### config.mk
export PLATFORM = ihp-sg13g2
export DESIGN_NAME = dot_display_scheduler
export DESIGN_NICKNAME = d
export VERILOG_FILES = /design/src/rtl/dot_display_pkg.sv /design/src/rtl/blink_divider.sv /design/src/rtl/dot_display_scheduler.sv
export SDC_FILE = /design/constraint.sdc
export NUM_CORES = 1
export LEC_CHECK = 0
export ABC_AREA = 1
export BUFFER_PORTS_ARGS = -buffer_cell sg13g2_buf_2
export CAP_MARGIN = 15
export CORE_MARGIN = 20
export CORE_UTILIZATION = 30
export CTS_BUF_LIST = sg13g2_buf_16
export CTS_CLUSTER_DIAMETER = 50
export DETAILED_ROUTE_END_ITERATION = 10
export GPL_TIMING_DRIVEN = 0
export PLACE_DENSITY = 0.53
export SLEW_MARGIN = 10
export SYNTH_ARGS = -nofsm -noshare
export SYNTH_HDL_FRONTEND = slang
export SYNTH_SLANG_ARGS = --single-unit
### constraint.sdc
create_clock -name clk_10000Hz -period 3.4 [get_ports clk_10000Hz]
set_clock_uncertainty 0.05 [all_clocks]
set_input_delay 0.17 -clock clk_10000Hz [delete_from_list [all_inputs] [get_ports clk_10000Hz]]
set_output_delay 0.17 -clock clk_10000Hz [all_outputs]
set_load 0.005 [all_outputs]
### src/rtl/dot_display_pkg.sv
// Shared definitions for the dot-matrix display scheduler: pattern IDs,
// controller states and scan geometry.
package dot_display_pkg;

  localparam int ROW_COUNT = 8;
  localparam int ROW_W     = $clog2(ROW_COUNT);

  localparam logic [2:0] PAT_LOAD   = 3'd0;
  localparam logic [2:0] PAT_TURN_O = 3'd1;
  localparam logic [2:0] PAT_TURN_X = 3'd2;
  localparam logic [2:0] PAT_SYM_O  = 3'd3;
  localparam logic [2:0] PAT_SYM_X  = 3'd4;
  localparam logic [2:0] PAT_WIN_O  = 3'd5;
  localparam logic [2:0] PAT_WIN_X  = 3'd6;
  localparam logic [2:0] PAT_BLANK  = 3'd7;

  typedef enum logic [1:0] {
    S_LOAD  = 2'd0,
    S_PLAY  = 2'd1,
    S_WIN_O = 2'd2,
    S_WIN_X = 2'd3
  } state_e;

endpackage

### src/rtl/blink_divider.sv
// Terminal-count divider producing the blink phase: clear restarts in the
// symbol phase, enable counts and toggles at terminal count, idle parks at 0.
module blink_divider #(
  parameter int BLINK_HALF = 5000
) (
  input  logic clk_i,
  input  logic rst_n_i,
  input  logic clr_i,
  input  logic en_i,
  output logic phase_o
);

  localparam int            CW = (BLINK_HALF > 1) ? $clog2(BLINK_HALF) : 1;
  localparam logic [CW-1:0] TC = CW'(BLINK_HALF - 1);

  logic [CW-1:0] cnt_q, cnt_d;
  logic          phase_q, phase_d;

  always_comb begin
    cnt_d   = '0;
    phase_d = 1'b0;
    if (clr_i) begin
      phase_d = 1'b1;
    end else if (en_i) begin
      if (cnt_q == TC) begin
        phase_d = ~phase_q;
      end else begin
        cnt_d   = cnt_q + 1'b1;
        phase_d = phase_q;
      end
    end
  end

  always_ff @(posedge clk_i) begin
    if (!rst_n_i) begin
      cnt_q   <= '0;
      phase_q <= 1'b0;
    end else begin
      cnt_q   <= cnt_d;
      phase_q <= phase_d;
    end
  end

  assign phase_o = phase_q;

endmodule

### src/rtl/dot_display_scheduler.sv
// Row-scan and pattern sequencing for the two 8x8 dot-matrix panels; the
// pattern ID is latched only at frame start so a frame never mixes images.
module dot_display_scheduler
  import dot_display_pkg::*;
#(
  parameter int BLINK_HALF = 5000
) (
  input  logic       clk_10000Hz,
  input  logic       reset,
  input  logic       start,
  input  logic       whosTurn,
  input  logic [1:0] gameend,
  output logic [7:0] dot_row,
  output logic [2:0] row_idx,
  output logic [2:0] pattern_sel,
  output logic       frame_start,
  output logic       blink_phase
);

  state_e           state_q, state_d;
  logic [2:0]       pat_req;
  logic             win_q, win_d;
  logic             run_q;
  logic [ROW_W-1:0] row_q, row_d;
  logic [7:0]       dot_row_q;
  logic [2:0]       pat_q;
  logic             frame_q;
  logic             phase;

  always_ff @(posedge clk_10000Hz) begin
    if (!reset) state_q <= S_LOAD;
    else        state_q <= state_d;
  end

  always_comb begin
    state_d = state_q;
    if (!start) begin
      state_d = S_LOAD;
    end else begin
      case (state_q)
        S_LOAD:  state_d = S_PLAY;
        S_PLAY: begin
          if (gameend == 2'b01)      state_d = S_WIN_O;
          else if (gameend == 2'b10) state_d = S_WIN_X;
        end
        S_WIN_O, S_WIN_X: begin
          // The first winner stays locked until the game is reset to running.
          if (gameend == 2'b00) state_d = S_PLAY;
        end
        default: state_d = S_LOAD;
      endcase
    end
  end

  always_comb begin
    pat_req = PAT_BLANK;
    case (state_q)
      S_LOAD:  pat_req = PAT_LOAD;
      S_PLAY: begin
        if (gameend == 2'b11) pat_req = PAT_BLANK;
        else                  pat_req = whosTurn ? PAT_TURN_O : PAT_TURN_X;
      end
      S_WIN_O: pat_req = phase ? PAT_SYM_O : PAT_WIN_O;
      S_WIN_X: pat_req = phase ? PAT_SYM_X : PAT_WIN_X;
      default: pat_req = PAT_BLANK;
    endcase
  end

  // Blink registers follow the next state so the phase lines up with state_q.
  assign win_q = (state_q == S_WIN_O) || (state_q == S_WIN_X);
  assign win_d = (state_d == S_WIN_O) || (state_d == S_WIN_X);

  blink_divider #(
    .BLINK_HALF(BLINK_HALF)
  ) u_blink (
    .clk_i   (clk_10000Hz),
    .rst_n_i (reset),
    .clr_i   (win_d && !win_q),
    .en_i    (win_d && win_q),
    .phase_o (phase)
  );

  // run_q holds the scan at row 0 for the first edge out of reset.
  assign row_d = run_q ? row_q + 1'b1 : '0;

  always_ff @(posedge clk_10000Hz) begin
    if (!reset) begin
      run_q     <= 1'b0;
      row_q     <= '0;
      dot_row_q <= 8'hFF;
      pat_q     <= PAT_BLANK;
      frame_q   <= 1'b0;
    end else begin
      run_q     <= 1'b1;
      row_q     <= row_d;
      dot_row_q <= ~(8'h80 >> row_d);
      frame_q   <= (row_d == '0);
      if (row_d == '0) pat_q <= pat_req;
    end
  end

  assign dot_row     = dot_row_q;
  assign row_idx     = row_q;
  assign pattern_sel = pat_q;
  assign frame_start = frame_q;
  assign blink_phase = phase;

endmodule

==> results_dict.tcl, run 1 <==
set metrics [dict create \
    core-area_sq_mm 0.00793 \
    drt-metal2-wl_mm 1.90 \
    min_delay_path_depth 1 \
    hold_buffers 0 \
    fin_crit_sh_pct 37.3 \
    synthCells 150 \
    die_y_um 131 \
    cts_resized 0 \
    yosysMostFrequentCell "dfrbpq_1" \
    wl_metal4_um 0 \
    crit_type "flip-flop to flip-flop" \
    io_buffers 21 \
    ff2ff_path_depth 8 \
    critPathLaunchType "flip-flop" \
    start_util_pct 31.6 \
    yosys.area.top_type_share_pct 62.5 \
    cts_buffers 9 \
    drive_gt1_share_pct 16.0 \
    cts_buffer_depth 2 \
    worst_pin_slew_ns 0.230 \
    wl_mm 3.47 \
    rsz0062_at_grt "false" \
    viasPerCell 4.74 \
    reg2reg_from "u_blink.cnt_q[8]$_SDFF_PP0_" \
    ys_top_cells_by_count "dfrbpq_1, inv_1, nor2_1" \
    drt_iter0_markers 33 \
    outcome "complete, no violations" \
    yosys.area.top_type "dfrbpq_1" \
    num-nets-final 220 \
    p_leak_nw 301 \
    seq_area_frac_synth_pct 62.5 \
    routabilityCongestion 0.466 \
    ys_types 17 \
    path_cells "nand2_1 -> nor4_1 -> nand3_1 -> and3_1 -> inv_1 -> buf_1 -> buf_1 -> nor3_1" \
    grt_pass1_wl_mm 6.09 \
    min_period_ns 1.27 \
    hold_path.startpoint "reset" \
    rows 23 \
    antenna_cells 0 \
    maxCapViolations 0 \
    path_clk_slew_ns 0.02 \
    clockRootBuffer "buf_16" \
    dieArea_sq_mm 0.0173 \
    route.metal3.wl_mm 1.57 \
    cts_tree "built" \
    num_vias 1005 \
    ys_seq_elements 32 \
    required_ns 3.38 \
    cpPeakStageDelay_ns 0.18 \
    hp-class "input pin to flip-flop" \
    dieWidth_um 131 \
    hold_end "run_q$_DFF_P_" \
    antenna_found_initial 0 \
    grt_pass1_vias 1099 \
    htree_num_levels 3 \
    synth-main-ff-cell "dfrbpq_1" \
    ant_nets 0 \
    crit_top_cell "buf_1" \
    drv_fanout 0 \
    cts_setup_buffers 0 \
    area_growth_pct 33.1 \
    post_drt_wl_per_cell_um 16.4 \
    n_tap_cell 0 \
    post-route-cell-area_sq_mm 0.00334 \
    syn_area_per_cell_sq_um 16.7 \
    grt_use_total_pct 3.34 \
    grt_max_degree 9 \
    maxSlewViolCount 0 \
    r2r_setup_slack_ns 2.13 \
    worst-path-buf-inv 3 \
    synthTopCellsByArea "dfrbpq_1, nor2_1, inv_1, nor3_1, nand2_1" \
    clk_latency_ns 0.16 \
    setup_viol 0 \
    crit_path_top_delay_cell "dfrbpq_1" \
    timing.critical_path.max_delay_family "simple AND/OR/NAND/NOR gates" \
    first_pass_iters 4 \
    cp-end-kind "flip-flop" \
    grt_overflow_total 0 \
    slew-limit-headroom_pct 90.8 \
    crit_fanout 8 \
    finalHoldViolCount 0 \
    numClockSinks 32 \
    drc_errors 0 \
    placed_cell_area_sq_mm 0.00293 \
    rr_endpoint "u_blink.cnt_q[8]$_SDFF_PP0_" \
    ios 22 \
    cp.arrival_ns 1.25 \
    synth_warnings 1 \
    p_per_area_mw_per_mm2 312 \
    max_freq_mhz 788 \
    peakVddDrop_mv 1.71 \
    tns_ns 0 \
    syn_area_sq_mm 0.00251 \
    hpwl_mm 2.74 \
]
final cells by class:
| class | instances | area (sq um) |
|---|---|---|
| fillers | 504 | 4590 |
| flip-flops and latches | 32 | 1570 |
| multi-input cells | 90 | 784 |
| clock buffers | 9 | 408 |
| tie cells | 32 | 232 |
| repair buffers | 22 | 198 |
| inverters | 26 | 142 |
| plain buffers | 1 | 7.26 |
through the flow:
stage,hold WS (ns),power [mW],setup slack (ns),cells,utilization [%]
2_1_floorplan,0.152,0.523,2.30,181,-
3_3_place_gp,0.227,0.533,2.14,202,36.9
3_5_place_dp,0.231,0.533,2.09,203,37.0
4_1_cts,0.0906,1.05,2.09,212,42.1
5_1_grt,0.0909,1.07,1.89,212,42.1
6_report,0.0920,1.04,2.13,212,42.1
how the worst max path moves through the flow:
stage	startpoint	to	slack, ns	cells past startpoint
floorplan	u_blink.cnt_q[0]$_SDFF_PP0_	u_blink.cnt_q[12]$_SDFF_PP0_	2.30	7
global placement	u_blink.cnt_q[0]$_SDFF_PP0_	u_blink.cnt_q[12]$_SDFF_PP0_	2.14	7
detailed placement	u_blink.cnt_q[9]$_SDFF_PP0_	u_blink.cnt_q[8]$_SDFF_PP0_	2.09	8
CTS	u_blink.cnt_q[8]$_SDFF_PP0_	u_blink.cnt_q[8]$_SDFF_PP0_	2.09	8
global route	u_blink.cnt_q[8]$_SDFF_PP0_	u_blink.cnt_q[8]$_SDFF_PP0_	1.89	8
finish	u_blink.cnt_q[8]$_SDFF_PP0_	u_blink.cnt_q[8]$_SDFF_PP0_	2.13	8
layer usage:
metal | share of wire [%] | GRT usage (%)
Metal2 | 55 | 7.78
Metal3 | 45 | 5.81
Metal4 | 0 | 0
Metal5 | 0 | 0
logic make-up after synthesis:
group | after synthesis | synth area share, %
buffers and inverters | 27 | 5.93
DFF | 32 | 62.5
and+or+nand+nor | 75 | 25.8
other | 1 | 0.289
AOI/OAI and AO/OA | 15 | 5.43
worst register-to-register path: cells and delay by family (launching register included):
family                 cells  stage delay [ns]
AND/OR/NAND/NOR            5             0.59
buffers and inverters      3             0.32
flip-flops                 1             0.18
power breakdown:
part / internal (mW) / switching (mW)
clock network: 0.383 / 0.128
registers: 0.504 / 0.00274
logic: 0.00821 / 0.0146
total: 0.896 / 0.145
cells in the final DEF, fill, tap and decap left out, drive strengths merged:
master  instances
buf            32
a21oi           8
o21ai           7
tiehi          32
nor3           16
inv            26
nor2           24
and2            2
dfrbpq         32
and3            1
nand3           9
nor2b           1
nor4            3
nand4           4
nand2          15
flip-flops by register name (all words and copies together), names as in the netlist:
| register | count |
|---|---|
| dot_row | 8 |
| frame_start | 1 |
| pattern_sel | 3 |
| row_idx | 3 |
| run_q | 1 |
| state_q | 2 |
| u_blink.cnt_q | 13 |
| u_blink.phase_o | 1 |
No activity file was read; power rests on OpenSTA's default activity.
==> inputs of run 2 (changes only) <==
--- a/config.mk
+++ b/config.mk
@@ -14,7 +14,7 @@
 export CTS_CLUSTER_DIAMETER = 50
 export DETAILED_ROUTE_END_ITERATION = 10
 export GPL_TIMING_DRIVEN = 0
-export PLACE_DENSITY = 0.53
+export PLACE_DENSITY = 0.55
 export SLEW_MARGIN = 10
 export SYNTH_ARGS = -nofsm -noshare
 export SYNTH_HDL_FRONTEND = slang
==> constraint.sdc (replaced) <==
create_clock -name clk_10000Hz -period 1.1 [get_ports clk_10000Hz]
set_clock_uncertainty 0.05 [all_clocks]
set_input_delay 0.055 -clock clk_10000Hz [delete_from_list [all_inputs] [get_ports clk_10000Hz]]
set_output_delay 0.055 -clock clk_10000Hz [all_outputs]
set_load 0.005 [all_outputs]
==> run 2 against run 1 <==
  * The flow now finishes with violations (setup timing)
  * Fmax up 12%
  * Critical path depth down 1
  * Global-route usage rose by 0.15 points
  * Combinational power grew to 3.3 times the previous value
  * Sequential share of layout area down 2.3 points
  * First-iteration DRC count is 21% lower
  * Register-to-register slack worse by 2.2 ns
  * Largest power group unchanged
  * Clock-buffer cell count stayed put
  * Critical path type unchanged
  * Sequential cell count did not move
==> results_dict.tcl, run 2 (synthesized netlist as in run 1, its figures left out) <==
set metrics [dict create \
    outcome "finished with violations" \
    die_y_um 131 \
    maxSlewViolCount 0 \
    rr_endpoint "u_blink.cnt_q[12]$_SDFF_PP0_" \
    htree_num_levels 3 \
    p_leak_nw 290 \
    min_period_ns 1.13 \
    p_total_mw 3.23 \
    tns_ns -0.0322 \
    area_growth_pct 41.0 \
    antenna_found_initial 0 \
    rsz0062_at_grt "true" \
    post-route-cell-area_sq_mm 0.00353 \
    grt_pass1_wl_mm 6.36 \
    cts_tree "built" \
    drv_fanout 0 \
    drt_iter0_markers 26 \
    largest_register_ffs 13 \
    reg2reg_from "u_blink.cnt_q[1]$_SDFF_PP0_" \
    dieWidth_um 131 \
    crit_fanout 4 \
    setup_viol 1 \
    clockRootBuffer "buf_16" \
    ff2ff_path_depth 7 \
    required_ns 1.09 \
    critPathLaunchType "flip-flop" \
    worst-path-buf-inv 0 \
    maxCapViolations 0 \
    final_common_cell "tiehi" \
    dieArea_sq_mm 0.0173 \
    io_buffers 21 \
    first_pass_iters 4 \
    grt_overflow_total 0 \
    path_cells "nand2_2 -> nor3_2 -> nand4_1 -> nor3_2 -> nand3_1 -> nand2_1 -> nor2b_2" \
    ant_nets 0 \
    num_vias 1063 \
    grt_use_total_pct 3.49 \
    timing.critical_path.max_delay_family "simple AND/OR/NAND/NOR gates" \
    crit_path_top_delay_cell "dfrbpq_2" \
    hold_end "state_q[0]$_SDFF_PN0_" \
    p_per_area_mw_per_mm2 914 \
    max_freq_mhz 883 \
    num-nets-final 232 \
    worst_pin_slew_ns 0.175 \
    min_delay_path_depth 3 \
    multi_input_area_sq_um 844 \
    setup_slack_ns -0.0322 \
    cp.arrival_ns 1.12 \
    rows 23 \
    crit_top_cell "nor3_2" \
    path_clk_slew_ns 0.02 \
    crit_type "flip-flop to flip-flop" \
    antenna_cells 0 \
    ios 22 \
    drc_errors 0 \
    hpwl_mm 2.79 \
    finalHoldViolCount 0 \
    violations "setup timing" \
    cts_buffers 9 \
    slew-limit-headroom_pct 93.0 \
    cpPeakStageDelay_ns 0.18 \
    regArea_sq_mm 0.00158 \
    r2r_setup_slack_ns -0.03 \
    start_util_pct 31.6 \
    hp-class "input pin to flip-flop" \
    n_tap_cell 0 \
    pre_cts_ws_ns -0.223 \
    fin_crit_sh_pct 103 \
    drive_gt1_share_pct 25.9 \
    core-area_sq_mm 0.00793 \
    clk_latency_ns 0.16 \
    peakVddDrop_mv 6.24 \
    viasPerCell 4.75 \
    wl_mm 3.87 \
    final_cell_mix "tiehi, dfrbpq_1, nor2_1, buf_2, inv_1" \
    hold_path.startpoint "start" \
    placed_cell_area_sq_mm 0.00293 \
    grt_max_degree 9 \
    grt_pass1_vias 1110 \
    numClockSinks 32 \
    holdWs_ns 0.0475 \
    cts_buffer_depth 2 \
    fillers 502 \
    routabilityCongestion 0.481 \
    cp-end-kind "flip-flop" \
    max_flop_register "u_blink.cnt_q" \
    post_drt_wl_per_cell_um 17.3 \
]
==> run 2: changes by cell type in the layout (fill, tap and decap cells not counted), moves of 3 or more <==
cell      before  now
inv_1         26   21
nor3_1        14   11
inv_2          0    5
dfrbpq_2       0    6
dfrbpq_1      32   26
nor3_2         2    5
buf_1          2   10
==> run 2: per-stage QoR <==
step / instances / util (%)
3_3_place_gp: 202 / 36.9
6_report: 224 / 44.6
2_1_floorplan: 181 / -
5_1_grt: 224 / 44.6
4_1_cts: 224 / 44.5
3_5_place_dp: 203 / 37.0
==> run 2: timing repair <==
action / in CTS / in global routing
endpoints found under the hold margin: 1 / 0
gates resized for setup: 21 / 5
hold buffers: 1 / 0
setup buffers: 11 / 0
pin swaps: 6 / 9
setup endpoints to repair: 13 / 14
==> run 2: layout make-up <==
type	count	share of cell area, %
Multi-Input combinational cell	90	23.9
Tie cell	32	6.57
Timing Repair Buffer	34	8.83
Buffer	1	0.257
Inverter	26	4.26
Sequential cell	32	44.7
Clock buffer	9	11.6
==> run 2: worst max-delay path by stage <==
| stage | start | to | cells past startpoint |
|---|---|---|---|
| 5_1_grt | u_blink.cnt_q[1]$_SDFF_PP0_ | u_blink.cnt_q[12]$_SDFF_PP0_ | 7 |
| 4_1_cts | u_blink.cnt_q[0]$_SDFF_PP0_ | u_blink.cnt_q[12]$_SDFF_PP0_ | 7 |
| 6_report | u_blink.cnt_q[1]$_SDFF_PP0_ | u_blink.cnt_q[12]$_SDFF_PP0_ | 7 |
| 2_1_floorplan | u_blink.cnt_q[0]$_SDFF_PP0_ | u_blink.cnt_q[12]$_SDFF_PP0_ | 7 |
| 3_3_place_gp | u_blink.cnt_q[0]$_SDFF_PP0_ | u_blink.cnt_q[12]$_SDFF_PP0_ | 7 |
| 3_5_place_dp | u_blink.cnt_q[8]$_SDFF_PP0_ | u_blink.cnt_q[8]$_SDFF_PP0_ | 8 |
==> run 2: worst reg2reg max path: stages (launching register included) <==
cell and delay, ns:
dfrbpq_2 0.18, nand2_2 0.07, nor3_2 0.09, nand4_1 0.17, nor3_2 0.18, nand3_1 0.13
nand2_1 0.05, nor2b_2 0.09
==> run 2: power by group <==
group          switching (mW)  internal, mW
Clock                   0.401          1.18
Combinational          0.0468        0.0283
Sequential            0.00880          1.56
==> run 2: per-layer routing <==
layer,global-route usage [%],routed length [um],vias to the layer above
Metal5,0,0,-
Metal4,0,31,0
Metal3,5.81,1670,6
Metal2,8.49,2170,427
Metal1,-,-,630
==> inputs of run 3 (changes only) <==
--- a/config.mk
+++ b/config.mk
@@ -14,7 +14,7 @@
 export CTS_CLUSTER_DIAMETER = 50
 export DETAILED_ROUTE_END_ITERATION = 10
 export GPL_TIMING_DRIVEN = 0
-export PLACE_DENSITY = 0.55
+export PLACE_DENSITY = 0.53
 export SLEW_MARGIN = 10
 export SYNTH_ARGS = -nofsm -noshare
 export SYNTH_HDL_FRONTEND = slang
==> constraint.sdc (replaced) <==
create_clock -name clk_10000Hz -period 1.2 [get_ports clk_10000Hz]
set_clock_uncertainty 0.05 [all_clocks]
set_input_delay 0.06 -clock clk_10000Hz [delete_from_list [all_inputs] [get_ports clk_10000Hz]]
set_output_delay 0.06 -clock clk_10000Hz [all_outputs]
set_load 0.005 [all_outputs]
==> run 3 against run 2 <==
  * The flow now finishes without violations
  * Hold slack improved by 0.0093 ns
  * Critical path depth rose by 4
  * Design area fell by 0.21%
  * Register-to-register slack improved by 0.12 ns
  * Via count fell by 0.94%
  * Routed wire length fell by 4.8%
  * Global-route usage fell by 0.064 points
  * Non-clock buffer count rose by 2
  * Core utilization fell by 0.092 points
  * Sequential share of layout area barely moved
  * Critical path type unchanged
  * Largest power group unchanged
==> results_dict.tcl, run 3 (synthesized netlist as in run 1, its figures left out) <==
set metrics [dict create \
    numClockSinks 32 \
    drc_errors 0 \
    crit_path_start "u_blink.cnt_q[4]$_SDFF_PP0_" \
    final_common_cell "tiehi" \
    critPathLaunchType "flip-flop" \
    n_tap_cell 0 \
    hp-class "input pin to flip-flop" \
    num-nets-final 234 \
    p_total_mw 2.95 \
    num_vias 1053 \
    io_buffers 21 \
    path_clk_slew_ns 0.02 \
    largest_register_ffs 13 \
    cts_buffers 9 \
    maxCapViolations 0 \
    maxSlewViolCount 0 \
    cts_tree "built" \
    setup_viol 0 \
    final_cell_mix "tiehi, dfrbpq_1, inv_1" \
    holdWs_ns 0.0568 \
    reg2reg_from "u_blink.cnt_q[4]$_SDFF_PP0_" \
    max_freq_mhz 897 \
    drv_fanout 0 \
    rsz0062_at_grt "true" \
    finalHoldViolCount 0 \
    grt_overflow_total 0 \
    grt_use_total_pct 3.43 \
    p_per_area_mw_per_mm2 837 \
    multi_input_area_sq_um 836 \
    routabilityCongestion 0.466 \
    pre_cts_ws_ns -0.107 \
    die_y_um 131 \
    drt_iter0_markers 32 \
    min_period_ns 1.11 \
    hpwl_mm 2.74 \
    area_growth_pct 40.7 \
    fillers 499 \
    crit_path_end "u_blink.phase_o$_SDFFE_PN0P_" \
    crit_fanout 3 \
    rows 23 \
    post_drt_wl_per_cell_um 16.3 \
    cts_buffer_depth 2 \
    clockRootBuffer "buf_16" \
    dieWidth_um 131 \
    max_flop_register "u_blink.cnt_q" \
    worst_pin_slew_ns 0.192 \
    fin_crit_sh_pct 92.9 \
    cp-end-kind "flip-flop" \
    core-area_sq_mm 0.00793 \
    viasPerCell 4.66 \
    htree_num_levels 3 \
    dieArea_sq_mm 0.0173 \
    cp.arrival_ns 1.09 \
    ff2ff_path_depth 11 \
    slew-limit-headroom_pct 92.4 \
    required_ns 1.18 \
    first_pass_iters 4 \
    drive_gt1_share_pct 23.0 \
    antenna_found_initial 0 \
    antenna_cells 0 \
    setup_slack_ns 0.0850 \
    p_leak_nw 290 \
    outcome "complete, no violations" \
    regArea_sq_mm 0.00157 \
    grt_max_degree 9 \
    wl_mm 3.68 \
    crit_type "flip-flop to flip-flop" \
    r2r_setup_slack_ns 0.09 \
    ant_nets 0 \
    peakVddDrop_mv 4.86 \
    grt_pass1_wl_mm 6.29 \
    grt_pass1_vias 1142 \
    ios 22 \
    clk_latency_ns 0.16 \
    rr_endpoint "u_blink.phase_o$_SDFFE_PN0P_" \
    start_util_pct 31.6 \
]
run 3: where the power goes:
group	internal, mW	switching [mW]
clock network	1.09	0.359
logic	0.0256	0.0424
registers	1.43	0.00780
total	2.54	0.410
run 3: what timing repair did:
action / in CTS / in global routing
pin swaps: 4 / 7
hold endpoints to repair: 1 / 0
setup buffers: 9 / 5
hold buffers: 1 / 0
resized for setup: 7 / 13
endpoints found under the setup margin: 11 / 15
run 3: cell type report:
type                    instances  area share, %
flip-flops and latches         32           44.7
clock buffers                   9           11.6
multi-input cells              90           23.7
plain buffers                   1          0.257
repair buffers                 36           9.00
tie cells                      32           6.58
inverters                      26           4.22
run 3: metrics by stage:
| step | instance area [sq um] | TNS (ns) | utilization, % | instances |
|---|---|---|---|---|
| 3_3_place_gp | 2920 | -0.346 | 36.9 | 202 |
| 3_5_place_dp | 2930 | -0.856 | 37.0 | 203 |
| 6_report | 3530 | 0 | 44.5 | 226 |
| 4_1_cts | 3460 | 0 | 43.6 | 222 |
| 2_1_floorplan | 2730 | 0 | - | 181 |
| 5_1_grt | 3530 | -0.0414 | 44.5 | 226 |
run 3: worst min path at each step:
stage | start | to | cells after the start
3_3_place_gp | reset | run_q$_DFF_P_ | 1
5_1_grt | start | state_q[0]$_SDFF_PN0_ | 3
4_1_cts | start | state_q[0]$_SDFF_PN0_ | 3
3_5_place_dp | reset | run_q$_DFF_P_ | 1
6_report | start | state_q[0]$_SDFF_PN0_ | 3
2_1_floorplan | reset | run_q$_DFF_P_ | 0
run 3: metal layers:
layer / routed length [um] / vias to the layer above / track usage (%)
Metal1: - / 640 / -
Metal2: 2070 / 413 / 8.00
Metal3: 1620 / 0 / 5.95
Metal4: 0 / 0 / 0
Metal5: 0 / - / 0
run 3: worst max-delay path, cell delays in order, from the launching register on:
cell      delay, ns
dfrbpq_2       0.19
inv_2          0.03
nand2_2        0.05
nor4_2         0.13
nand3_1        0.12
buf_1          0.09
buf_1          0.06
buf_1          0.06
buf_1          0.06
nand2_1        0.03
nand3_1        0.07
o21ai_1        0.05
